File: config.mk
export PLATFORM = asap7
export DESIGN_NAME = shift_sequencer
export DESIGN_NICKNAME = d
export VERILOG_FILES = /design/src/rtl/shift_pkg.sv /design/src/rtl/shift_stage.sv /design/src/rtl/shift_sequencer.sv
export SDC_FILE = /design/constraint.sdc
export NUM_CORES = 1
export LEC_CHECK = 0
export BUFFER_PORTS_ARGS = -buffer_cell BUFx2_ASAP7_75t_R
export CAP_MARGIN = 20
export CORE_MARGIN = 0.75
export CORE_UTILIZATION = 50
export CORNER = TC
export DETAILED_ROUTE_END_ITERATION = 7
export PLACE_DENSITY = 0.81
export SLEW_MARGIN = 20
export SYNTH_ARGS = -nofsm -noshare
export SYNTH_HDL_FRONTEND = slang
export SYNTH_SLANG_ARGS = --single-unit
File: constraint.sdc
# times in ps, capacitances in fF
create_clock -name clk -period 496 [get_ports clk]
set_clock_uncertainty 20 [all_clocks]
set_input_delay 24.8 -clock clk [delete_from_list [all_inputs] [get_ports clk]]
set_output_delay 24.8 -clock clk [all_outputs]
set_load 1 [all_outputs]
File: src/rtl/shift_pkg.sv
// Shared definitions for the multi-cycle shift sequencer: function codes, FSM states
// and the number of logarithmic stages.
package shift_pkg;

  localparam int unsigned STAGES = 5;

  localparam logic [5:0] SLL = 6'b000000;
  localparam logic [5:0] SRL = 6'b000010;
  localparam logic [5:0] SRA = 6'b000011;

  typedef enum logic [1:0] {
    StIdle,
    StShift,
    StDone
  } state_e;

  function automatic logic is_legal_op(input logic [5:0] op);
    return (op == SLL) || (op == SRL) || (op == SRA);
  endfunction

endpackage

File: src/rtl/shift_stage.sv
// One stage of the logarithmic shifter: shifts by 2^k when enabled, with the
// fill selected by the function code.
module shift_stage
  import shift_pkg::*;
#(
  parameter int unsigned WIDTH   = 32,
  parameter int unsigned SHAMT_W = 5,
  parameter int unsigned KW      = 3
) (
  input  logic [WIDTH-1:0] i_value,
  input  logic [KW-1:0]    i_k,
  input  logic             i_en,
  input  logic [5:0]       i_op,
  output logic [WIDTH-1:0] o_value
);

  logic [SHAMT_W-1:0] w_dist;

  assign w_dist = SHAMT_W'(1) << i_k;

  // Apply the 2^k shift for this stage, or pass the value through.
  always_comb begin
    o_value = i_value;
    if (i_en) begin
      case (i_op)
        SLL:     o_value = i_value << w_dist;
        SRL:     o_value = i_value >> w_dist;
        SRA:     o_value = $signed(i_value) >>> w_dist;
        default: o_value = i_value;
      endcase
    end
  end

endmodule

File: src/rtl/shift_sequencer.sv
// Multi-cycle shift controller: walks one binary shift stage per clock and
// returns the registered result with a done pulse.
// Optional early completion when the remaining amount bits are zero: SHIFT_EARLY_DONE_EN.
module shift_sequencer
  import shift_pkg::*;
#(
  parameter int unsigned WIDTH   = 32,
  parameter int unsigned SHAMT_W = STAGES
) (
  input  logic             clk,
  input  logic             reset,
  input  logic             start,
  input  logic [WIDTH-1:0] dataA,
  input  logic [WIDTH-1:0] dataB,
  input  logic [5:0]       Signal,
  output logic             busy,
  output logic             done,
  output logic             illegal,
  output logic [WIDTH-1:0] dataOut
);

  localparam int unsigned KW = (SHAMT_W > 1) ? $clog2(SHAMT_W) : 1;

  state_e             r_state, w_state_nxt;
  logic [WIDTH-1:0]   r_acc, w_acc_nxt;
  logic [SHAMT_W-1:0] r_amt, w_amt_nxt;
  logic [5:0]         r_op, w_op_nxt;
  logic [KW-1:0]      r_k, w_k_nxt;
  logic [WIDTH-1:0]   r_dout, w_dout_nxt;
  logic               r_illegal, w_illegal_nxt;

  logic [WIDTH-1:0]   w_stage_out;
  logic               w_last_stage;

  shift_stage #(
    .WIDTH   (WIDTH),
    .SHAMT_W (SHAMT_W),
    .KW      (KW)
  ) u_stage (
    .i_value (r_acc),
    .i_k     (r_k),
    .i_en    (r_amt[r_k]),
    .i_op    (r_op),
    .o_value (w_stage_out)
  );

`ifdef SHIFT_EARLY_DONE_EN
  // Finish as soon as no higher amount bits remain to be applied.
  assign w_last_stage = (r_k == KW'(SHAMT_W - 1)) || (((r_amt >> r_k) >> 1) == '0);
`else
  assign w_last_stage = (r_k == KW'(SHAMT_W - 1));
`endif

  // Next-state logic: accept in IDLE/DONE, one stage per cycle in SHIFT.
  always_comb begin
    w_state_nxt   = r_state;
    w_acc_nxt     = r_acc;
    w_amt_nxt     = r_amt;
    w_op_nxt      = r_op;
    w_k_nxt       = r_k;
    w_dout_nxt    = r_dout;
    w_illegal_nxt = 1'b0;
    unique case (r_state)
      StIdle, StDone: begin
        if (start) begin
          w_acc_nxt = dataA;
          w_amt_nxt = dataB[SHAMT_W-1:0];
          w_op_nxt  = Signal;
          w_k_nxt   = '0;
          if (is_legal_op(Signal)) begin
            w_state_nxt = StShift;
          end else begin
            // Unsupported code: echo the operand and flag it, no shift phase.
            w_state_nxt   = StDone;
            w_dout_nxt    = dataA;
            w_illegal_nxt = 1'b1;
          end
        end else begin
          w_state_nxt = StIdle;
        end
      end
      StShift: begin
        w_acc_nxt = w_stage_out;
        w_k_nxt   = r_k + KW'(1);
        if (w_last_stage) begin
          w_dout_nxt  = w_stage_out;
          w_state_nxt = StDone;
        end
      end
      default: w_state_nxt = StIdle;
    endcase
  end

  // State and datapath registers with synchronous reset.
  always_ff @(posedge clk) begin
    if (reset) begin
      r_state   <= StIdle;
      r_acc     <= '0;
      r_amt     <= '0;
      r_op      <= '0;
      r_k       <= '0;
      r_dout    <= '0;
      r_illegal <= 1'b0;
    end else begin
      r_state   <= w_state_nxt;
      r_acc     <= w_acc_nxt;
      r_amt     <= w_amt_nxt;
      r_op      <= w_op_nxt;
      r_k       <= w_k_nxt;
      r_dout    <= w_dout_nxt;
      r_illegal <= w_illegal_nxt;
    end
  end

  assign busy    = (r_state == StShift);
  assign done    = (r_state == StDone);
  assign illegal = r_illegal;
  assign dataOut = r_dout;

endmodule

==> key figures, run 1 <==
Run status
  • Outcome: completed

Yosys
  • Synth async-reset ratio: 0%
  • Netlist cell types: 40
  • Top-count cell post-synth: OA211x2
  • Mapped Cells: 996
  • Mapped Avg Cell Area: 0.114 µm²
  • Yosys Warn Count: 1
  • Post-Syn Nets: 1,069
  • Synthesized area: 113 µm²
  • Yosys top cell area share: 20.9%
  • Sequential-to-total area share from yosys stat: 20.9%
  • Synth Register Bits: 81
  • Area leader, netlist: DFFHQNx1
  • Synth top area cells: DFFHQNx1 21%, OA211x2 11%, AO21x1 6.3%
  • Synth cell count leaders: 105 x OA211x2, 89 x INVx1, 82 x AO21x1
  • Synth Flop Type: DFFHQNx1

Worst setup path
  • Crit path cell chain: BUFx3, NAND2x1, OA211x2, OA21x2, OR4x1, AO221x1, OA211x2
  • WP buf/inv: 1
  • CP Max Fanout: 43
  • CP dominant cell by count: OA211x2
  • CP top delay family: compound AO/OA/AOI/OAI gates
  • FF-to-FF setup slack: 32 ps
  • Crit path kind: reg -> reg
  • CP max stage cell: DFFHQNx2
  • WP data required: 542 ps
  • Critical Path Max Stage Delay: 87 ps
  • Crit end category: flop
  • CP Launch Type: flop
  • Arrival time worst endpoint: 510 ps

Detailed routing
  • Drt drc: 0
  • Vias/cell: 9.49
  • Pre-antenna DRT Iters: 5
  • Post-Route WL: 3.61 mm
  • DR vias: 11,400
  • WL/cell: 3.00 µm
  • Initial DRC count: 537
  • Routed Antenna Nets: 0

Timing
  • Period minus WS final: 464 ps
  • Worst slew margin relative to its limit: 50.6%
  • Fmax: 2160 MHz
  • Worst-margin pin slew: 158 ps
  • RSZ-0062 raised after global routing: false
  • Final worst-path cycle share: 93.5%
  • Slew Limit Fails: 0
  • Setup violators final: 0
  • Final Hold Viols: 0
  • Setup TNS: 0 ps

Flow run
  • Max cap viols: 0

CTS
  • CTS buffer count: 9
  • CTS H-Tree Depth: 3
  • CTS Buffer Depth: 2
  • Post-cts resize count: 0
  • CTS tree: done
  • Skew-Pair Late Insertion Delay: 69 ps
  • CTS root buf: BUFx4
  • Clk sink count: 81
  • Clock transition at the registers of the reported paths: 28 ps

Cells and area
  • Multi-input gate area: 77.1 µm²
  • Fillers: 1,143
  • Share of layout cells above drive strength 1: 43.1%
  • Area growth syn-to-layout: 9.27%
  • Final core occ: 55.4%
  • Antenna Cells: 0
  • NumNets Final: 1,161
  • Register area: 23.7 µm²

Worst hold path
  • Hold WC Path Type: in -> reg

Pwr
  • Overall Power: 0.503 mW
  • Lkg Pwr: 115 nW
  • Power density cells: 4070 nW/µm²
  • Peak VDD IR: 1.56 mV

Die
  • Rows: 55
  • Core ar.: 223 µm²
  • Die X-Extent: 16.5 µm
  • Die ar.: 273 µm²
  • Die Y: 16.5 µm
  • Initial Utilization: 50.7%
  • Ports: 108

GRT
  • Vias in the first global route: 9,766
  • First-pass GRT wire length: 5.35 mm
  • All-Layer GR Usage: 15.2%
  • Largest net degree at the start of global routing: 64
  • Gr ovfl total: 0

Place
  • Port Buffer Count: 80
  • DP HPWL: 2.52 mm
  • Routability congestion estimate: 0.691
-- through the flow --
stage	cells	hold slack, ps	setup slack, ps	area, µm²
2_1_floorplan	996	11.7	130	113
3_3_place_gp	1114	34.3	55.1	117
3_5_place_dp	1114	35.0	52.3	117
4_1_cts	1198	0.0642	49.6	123
5_1_grt	1203	0.687	31.2	124
6_report	1203	0.182	32.3	124
-- cell type report --
| type | count | area share [%] |
|---|---|---|
| multi-input cells | 726 | 62.4 |
| flip-flops and latches | 81 | 19.2 |
| repair buffers | 179 | 11.2 |
| inverters | 91 | 3.25 |
| well taps | 110 | 2.60 |
| clock buffers | 10 | 0.802 |
| clock inverters | 6 | 0.578 |
-- sequential cells by signal, summed over array words and instances, names as in the netlist --
name / cells
r_op: 6
r_state: 2
dataOut: 32
r_amt: 5
illegal: 1
r_k: 3
r_acc: 32
-- logic make-up (layout without fill, tap and decap cells) --
family	after synthesis	count (layout)	synth area share, %
flip-flops	81	81	20.9
buffers and inverters	189	286	10.9
AO/OA/AOI/OAI	405	405	42.3
XOR/XNOR	1	1	0.142
AND/OR/NAND/NOR	320	320	25.7
-- cell usage in the layout, fill, tap and decap left out, types with 7 or more instances in the layout --
cell | netlist | layout
AND2x2 | 53 | 53
AND3x1 | 45 | 45
AND4x1 | 18 | 18
AO21x1 | 82 | 82
AO221x1 | 44 | 44
AO22x1 | 7 | 7
AO32x1 | 33 | 33
AOI21x1 | 19 | 19
AOI221x1 | 7 | 7
BUFx2 | 76 | 154
BUFx3 | 12 | 20
BUFx4 | 0 | 9
DFFHQNx1 | 81 | 79
INVx1 | 89 | 89
NAND2x1 | 65 | 65
NOR2x1 | 25 | 25
OA211x2 | 105 | 105
OA21x2 | 57 | 57
OA22x2 | 7 | 7
OAI21x1 | 17 | 17
OR2x2 | 31 | 31
OR3x1 | 54 | 54
OR4x1 | 21 | 21
-- repair_timing --
| item | in CTS | in global routing |
|---|---|---|
| setup buffers | 0 | 0 |
| endpoints found under the hold margin | 72 | 5 |
| hold buffers | 68 | 5 |
-- worst paths after layout --
| kind | startpoint | cells past startpoint | endpoint |
|---|---|---|---|
| hold / removal | dataA[31] | 5 | dataOut[31]$_SDFFE_PP0P_ |
| setup reg to reg | r_k[2]$_SDFFE_PP0P_ | 7 | dataOut[20]$_SDFFE_PP0P_ |
| setup / recovery | r_k[2]$_SDFFE_PP0P_ | 7 | dataOut[20]$_SDFFE_PP0P_ |
| hold reg to reg | dataOut[31]$_SDFFE_PP0P_ | 1 | dataOut[31]$_SDFFE_PP0P_ |
-- worst min-delay path, stage by stage --
cell	delay [ps]
BUFx2	15
BUFx2	17
BUFx2	20
AOI21x1	12
AOI221x1	13
-- power breakdown --
group	internal (mW)	switching, mW
Sequential	0.208	0.0168
Clock	0.0408	0.0769
Combinational	0.0805	0.0802
Total	0.329	0.174
-- routing by layer --
| metal | routed length [µm] | up-vias | global-route usage, % |
|---|---|---|---|
| M1 | - | 3907 | - |
| M2 | 1030 | 5763 | 33.4 |
| M3 | 1700 | 1470 | 30.4 |
| M4 | 697 | 254 | 6.34 |
| M5 | 163 | 17 | 4.29 |
| M6 | 7 | 0 | 0 |
| M7 | 0 | - | 0 |
Note: power is estimated with default switching activity, not from simulation.
==> run 2, diff against run 1 <==
--- a/config.mk
+++ b/config.mk
@@ -11,7 +11,9 @@
 export CORE_UTILIZATION = 50
 export CORNER = TC
 export DETAILED_ROUTE_END_ITERATION = 7
+export HOLD_SLACK_MARGIN = 6.0
 export PLACE_DENSITY = 0.81
+export RECOVER_POWER = 25
 export SLEW_MARGIN = 20
 export SYNTH_ARGS = -nofsm -noshare
 export SYNTH_HDL_FRONTEND = slang
==> run 2 against run 1 <==
Effect of this change:
- combinational power barely moved
- via count rose by 0.13%
- clock power barely moved
- count of clock-buffer cells in the layout did not move
- wire length rose by 0.97%
- core utilization rose by 0.65 points
- critical endpoint is now r_acc[20]$_SDFFE_PP0P_
==> key figures, run 2 (same netlist as run 1, synthesis figures left out) <==
Place
  • DP HPWL: 2.52 mm (unchanged)
  • Port Buffer Count: 80 (unchanged)
  • Routability congestion estimate: 0.691 (unchanged)
  • Placed cells: 1,114 (unchanged)

Die
  • Ports: 108 (unchanged)
  • Die X-Extent: 16.5 µm (unchanged)
  • Die Y: 16.5 µm (unchanged)
  • Die ar.: 273 µm² (unchanged)
  • Core ar.: 223 µm² (unchanged)
  • Initial Utilization: 50.7% (unchanged)
  • Rows: 55 (unchanged)

GRT
  • First-pass GRT wire length: 5.42 mm (+1.2%)
  • Vias in the first global route: 9,925 (+1.6%)
  • Gr ovfl total: 0 (unchanged)
  • All-Layer GR Usage: 15.4% (+0.18 points)
  • Largest net degree at the start of global routing: 64 (unchanged)

Timing
  • Setup TNS: 0 ps (unchanged)
  • Period minus WS final: 481 ps (+16.9 ps)
  • Worst slew margin relative to its limit: 49.4% (-1.2 points)
  • Setup violators final: 0 (unchanged)
  • Fmax: 2080 MHz (-3.5%)
  • Final worst-path cycle share: 96.9% (+3.4 points)
  • Slew Limit Fails: 0 (unchanged)
  • Final Hold Viols: 0 (unchanged)
  • RSZ-0062 raised after global routing: false
  • Worst-margin pin slew: 162 ps (+3.77 ps)

Worst setup path
  • WP data required: 535 ps (-7 ps)
  • CP Max Fanout: 63 (+47%)
  • Crit path kind: reg -> reg
  • Arrival time worst endpoint: 520 ps (+9 ps)
  • Crit end category: flop
  • CP Launch Type: flop

Pwr
  • Power density cells: 4050 nW/µm² (-0.54%)
  • Seq pwr share: 44.3% (-0.3 points)
  • Switching Fraction: 34.5% (about the same)
  • Cell internal pwr: 0.331 mW (+0.68%)
  • Switch Pwr: 0.175 mW (+0.54%)
  • Overall Power: 0.506 mW (+0.63%)
  • Lkg Pwr: 117 nW (+1.4%)
  • Clk pwr share: 23.2% (-0.2 points)
  • Peak VDD IR: 1.58 mV (+1.1%)
  • Comb pwr share: 32.4% (+0.4 points)

Detailed routing
  • Vias/cell: 9.34 (-1.5%)
  • Initial DRC count: 473 (-12%)
  • Drt drc: 0 (unchanged)
  • Routed Antenna Nets: 0 (unchanged)
  • DR vias: 11,400 (+0.13%)
  • WL/cell: 2.98 µm (-0.68%)
  • Pre-antenna DRT Iters: 4 (-1)
  • Post-Route WL: 3.64 mm (+0.97%)

Cells and area
  • Fillers: 1,135 (-0.70%)
  • Final core occ: 56.1% (+0.65 points)
  • Non-Filler Instances: 1,223 (+1.7%)
  • NumNets Final: 1,181 (+1.7%)
  • Share of layout cells above drive strength 1: 44.1% (+1.0 points)
  • Most frequent cells in the layout: 174 x BUFx2, 105 x OA211x2, 89 x INVx1
  • Antenna Cells: 0 (unchanged)
  • Area growth syn-to-layout: 10.6%
  • Commonest non-fill, non-tap cell in the layout: BUFx2

CTS
  • CTS buffer count: 9 (unchanged)
  • CTS root buf: BUFx4
  • Post-CTS setup buffer count: 0 (unchanged)
  • Clk sink count: 81 (unchanged)
  • CTS H-Tree Depth: 3 (unchanged)
  • CTS tree: done
  • Clock transition at the registers of the reported paths: 30 ps (+2 ps)
  • Skew-Pair Late Insertion Delay: 70 ps (about the same)
  • CTS Buffer Depth: 2 (unchanged)

Run status
  • Outcome: completed

Flow run
  • Max cap viols: 0 (unchanged)

Worst hold path
  • Hold WC Path Type: in -> reg
[run 2: cell count changes in the layout (fill, tap and decap cells not counted), sizes merged]
cell and change:
BUF +20
[run 2: final timing paths]
kind | start | end | slack, ps | depth (start not counted)
setup reg to reg | r_k[0]$_SDFFE_PP0P_ | r_acc[20]$_SDFFE_PP0P_ | 15 | 11
hold reg to reg | dataOut[31]$_SDFFE_PP0P_ | dataOut[31]$_SDFFE_PP0P_ | 42 | 1
hold / removal | dataA[20] | dataOut[20]$_SDFFE_PP0P_ | 6 | 4
setup / recovery | r_k[0]$_SDFFE_PP0P_ | r_acc[20]$_SDFFE_PP0P_ | 15 | 11
[run 2: layout make-up]
| class | instances | area [µm²] | area share (%) |
|---|---|---|---|
| multi-input cells | 726 | 77.1 | 61.7 |
| flip-flops and latches | 81 | 23.7 | 18.9 |
| repair buffers | 199 | 15.4 | 12.3 |
| inverters | 91 | 4.01 | 3.21 |
| well taps | 110 | 3.21 | 2.57 |
| clock buffers | 10 | 0.991 | 0.793 |
| clock inverters | 6 | 0.714 | 0.571 |
[run 2: worst max-delay path, stage by stage, from the launching register on]
cell and delay (ps):
DFFHQNx3 68, BUFx10 43, NOR2x1 43, AND2x4 42
AO222x2 54, OAI21x1 38, BUFx6f 35, AND3x1 34
AOI221x1 15, BUFx2 28, AOI21x1 12, BUFx2 24
[run 2: stage by stage]
step                      instance area [µm²]  hold WS [ps]  setup WS (ps)
after floorplan                           113          11.7            130
after global placement                    117          34.3           55.1
after detailed placement                  117          35.0           52.3
after CTS                                 125          6.53           31.1
after global routing                      125          6.91           12.3
final                                     125          5.65           15.4
[run 2: power by group through the flow]
stage | registers (mW) | logic (mW) | clock network (mW)
floorplan | 0.225 | 0.123 | 0
global route | 0.225 | 0.169 | 0.122
global placement | 0.231 | 0.146 | 0
detailed placement | 0.231 | 0.147 | 0
finish | 0.224 | 0.164 | 0.117
CTS | 0.224 | 0.160 | 0.117
[run 2: per-layer routing]
metal | vias up | GRT usage (%) | wire, µm
M1 | 3948 | - | -
M2 | 5815 | 33.6 | 1050
M3 | 1396 | 30.9 | 1730
M4 | 240 | 6.35 | 680
M5 | 25 | 4.37 | 164
M6 | 2 | 0 | 12
M7 | - | 0 | 2
[run 2: what timing repair did]
action,in CTS,in global routing
hold endpoints to repair,75,0
gates resized for setup,0,0
hold buffers,93,0
==> run 3, diff against run 2 <==
==> constraint.sdc (replaced) <==
# times in ps, capacitances in fF
create_clock -name clk -period 520 [get_ports clk]
set_clock_uncertainty 20 [all_clocks]
set_input_delay 26 -clock clk [delete_from_list [all_inputs] [get_ports clk]]
set_output_delay 26 -clock clk [all_outputs]
set_load 1 [all_outputs]
==> run 3 against run 2 <==
Effect of this change:
- global-route usage is 0.18 points lower
- core utilization is 0.21 points lower
- die area stayed put
- first-iteration DRC count is 8.7% higher
- sequential power is 4% lower
- register-to-register slack better by 22 ps
- worst hold slack better by 1.3 ps
- wire length is 0.71% lower
- critical path depth is 1 lower
- worst setup slack better by 22 ps
- via count is 1.1% lower
- critical path type unchanged
- critical endpoint unchanged
- largest power group unchanged
- highest routed layer unchanged
==> key figures, run 3 (same netlist as run 1, synthesis figures left out) <==
Timing
  • Final worst-path cycle share: 92.7% (-4.2 points)
  • Hold WS: 6.98 ps (+1.33 ps)
  • Worst-margin pin slew: 211 ps (+49.3 ps)
  • Slew Limit Fails: 0 (unchanged)
  • Setup TNS: 0 ps (unchanged)
  • RSZ-0062 raised after global routing: false
  • Setup violators final: 0 (unchanged)
  • Final Hold Viols: 0 (unchanged)
  • Period minus WS final: 482 ps (+1.59 ps)
  • Fmax: 2070 MHz (-0.33%)
  • Slack of the critical path: 37.8 ps (+22.4 ps)
  • Worst slew margin relative to its limit: 34.0% (-15 points)

Worst setup path
  • CP Max Fanout: 17 (-73%)
  • Arrival time worst endpoint: 519 ps (about the same)
  • WP data required: 557 ps (+22 ps)
  • FF-to-FF setup slack: 38 ps (+22 ps)
  • Critical Path Max Stage Delay: 92 ps (+24 ps)
  • Crit path kind: reg -> reg
  • Crit path cell chain: INVx1, AND2x2, AO222x2, OAI21x1, BUFx3, AND3x1, AOI221x1, BUFx2, AOI21x1, BUFx2
  • Worst setup path start: r_k[0]$_SDFFE_PP0P_
  • Worst r2r path cells: 10 (-1)
  • Crit end category: flop
  • CP Launch Type: flop
  • CP dominant cell by count: BUFx2
  • CP max stage cell: DFFHQNx3
  • Reg2reg start: r_k[0]$_SDFFE_PP0P_
  • Worst r2r dst: r_acc[20]$_SDFFE_PP0P_

Pwr
  • Lkg Pwr: 116 nW (-0.64%)
  • Peak VDD IR: 2.28 mV (+45%)
  • Power density cells: 4140 nW/µm² (+2.3%)
  • Overall Power: 0.516 mW (+1.9%)

Cells and area
  • Commonest non-fill, non-tap cell in the layout: BUFx2
  • Antenna Cells: 0 (unchanged)
  • Final core occ: 55.9% (-0.21 points)
  • Non-Filler Instances: 1,214 (-0.74%)
  • Share of layout cells above drive strength 1: 43.7% (-0.46 points)
  • Fillers: 1,153 (+1.6%)
  • Area growth syn-to-layout: 10.1%
  • Most frequent cells in the layout: 169 x BUFx2, 105 x OA211x2, 89 x INVx1
  • NumNets Final: 1,172 (-0.76%)
  • Post-Layout Inst Area: 125 µm² (-0.37%)

Place
  • Placed cells: 1,110 (-0.36%)
  • Place WS: 72.8 ps (+20.4 ps)
  • Routability congestion estimate: 0.679 (-1.7%)
  • Placed Area: 116 µm² (-0.50%)
  • Port Buffer Count: 80 (unchanged)
  • DP HPWL: 2.51 mm (-0.48%)

CTS
  • CTS tree: done
  • CTS buffer count: 9 (unchanged)
  • CTS H-Tree Depth: 3 (unchanged)
  • Post-CTS setup buffer count: 0 (unchanged)
  • Skew-Pair Late Insertion Delay: 69 ps (about the same)
  • CTS Buffer Depth: 2 (unchanged)
  • Clk sink count: 81 (unchanged)
  • Clock transition at the registers of the reported paths: 28 ps (-2 ps)
  • CTS root buf: BUFx4

Worst hold path
  • Hold Path Cell Cnt: 3 (-1)
  • Hold WC Path Type: in -> reg
  • Hold path endpoint: dataOut[25]$_SDFFE_PP0P_
  • Min-delay src: reset

Detailed routing
  • Pre-antenna DRT Iters: 4 (unchanged)
  • WL/cell: 2.98 µm (about the same)
  • Initial DRC count: 514 (+8.7%)
  • Drt drc: 0 (unchanged)
  • Post-Route WL: 3.61 mm (-0.71%)
  • Vias/cell: 9.31 (-0.39%)
  • Routed Antenna Nets: 0 (unchanged)
  • DR vias: 11,300 (-1.1%)

Die
  • Die X-Extent: 16.5 µm (unchanged)
  • Die Y: 16.5 µm (unchanged)
  • Initial Utilization: 50.7% (unchanged)
  • Die ar.: 273 µm² (unchanged)
  • Ports: 108 (unchanged)
  • Core ar.: 223 µm² (unchanged)
  • Rows: 55 (unchanged)

GRT
  • First-pass GRT wire length: 5.34 mm (-1.5%)
  • All-Layer GR Usage: 15.2% (-0.18 points)
  • Gr ovfl total: 0 (unchanged)
  • Largest net degree at the start of global routing: 86 (+34%)
  • Vias in the first global route: 9,722 (-2.0%)

Run status
  • Outcome: completed

Flow run
  • Max cap viols: 0 (unchanged)
-- run 3: cell count changes in the layout (fill, tap and decap cells not counted) --
cell and change:
INVx6 +1, BUFx2 -5, BUFx3 -1, BUFx10 +1, INVx3 -4, BUFx4f +2
BUFx24 +1, BUFx6f -2, CKINVDCx5p33 -1, INVx5 -1
-- run 3: layer usage --
layer	vias to the layer above	part of all wire, %	routed length [µm]	global-route usage [%]
M7	-	0.19	7	0.267
M2	5630	29	1030	32.6
M3	1481	48	1720	31.7
M4	235	19	690	6.20
M6	2	0.39	14	0.114
M5	20	4.1	149	3.24
M1	3930	-	-	-
-- run 3: critical path, delay by kind of cell, from the launching register on --
kind	cells	cell delay, ps
AO/OA/AOI/OAI	4	125
buffers and inverters	4	145
AND/OR/NAND/NOR	2	82
flip-flops	1	92
-- run 3: worst max path at each step --
stage	slack (ps)	cells past startpoint	endpoint
floorplan	154	8	dataOut[20]$_SDFFE_PP0P_
global placement	74	8	r_acc[30]$_SDFFE_PP0P_
detailed placement	73	8	r_acc[30]$_SDFFE_PP0P_
CTS	53	10	r_acc[20]$_SDFFE_PP0P_
global route	31	10	r_acc[20]$_SDFFE_PP0P_
finish	38	10	r_acc[20]$_SDFFE_PP0P_
-- run 3: final cells by class --
type / instances / area (µm²) / share of cell area (%)
Multi-Input combinational cell: 726 / 77.1 / 61.9
Sequential cell: 81 / 23.7 / 19.0
Timing Repair Buffer: 190 / 14.4 / 11.6
Inverter: 91 / 4.01 / 3.22
Tap cell: 110 / 3.21 / 2.58
Clock buffer: 15 / 2.07 / 1.66
Clock inverter: 1 / 0.117 / 0.0937
-- run 3: timing repair --
item / CTS / global route
endpoints found under the hold margin: 73 / 0
hold buffers: 88 / 0
resized for setup: 0 / 0
-- run 3: where the power goes --
group	switching [mW]	internal [mW]
sequential	0.0159	0.198
clock	0.0691	0.0765
combinational	0.0777	0.0783
total	0.163	0.353
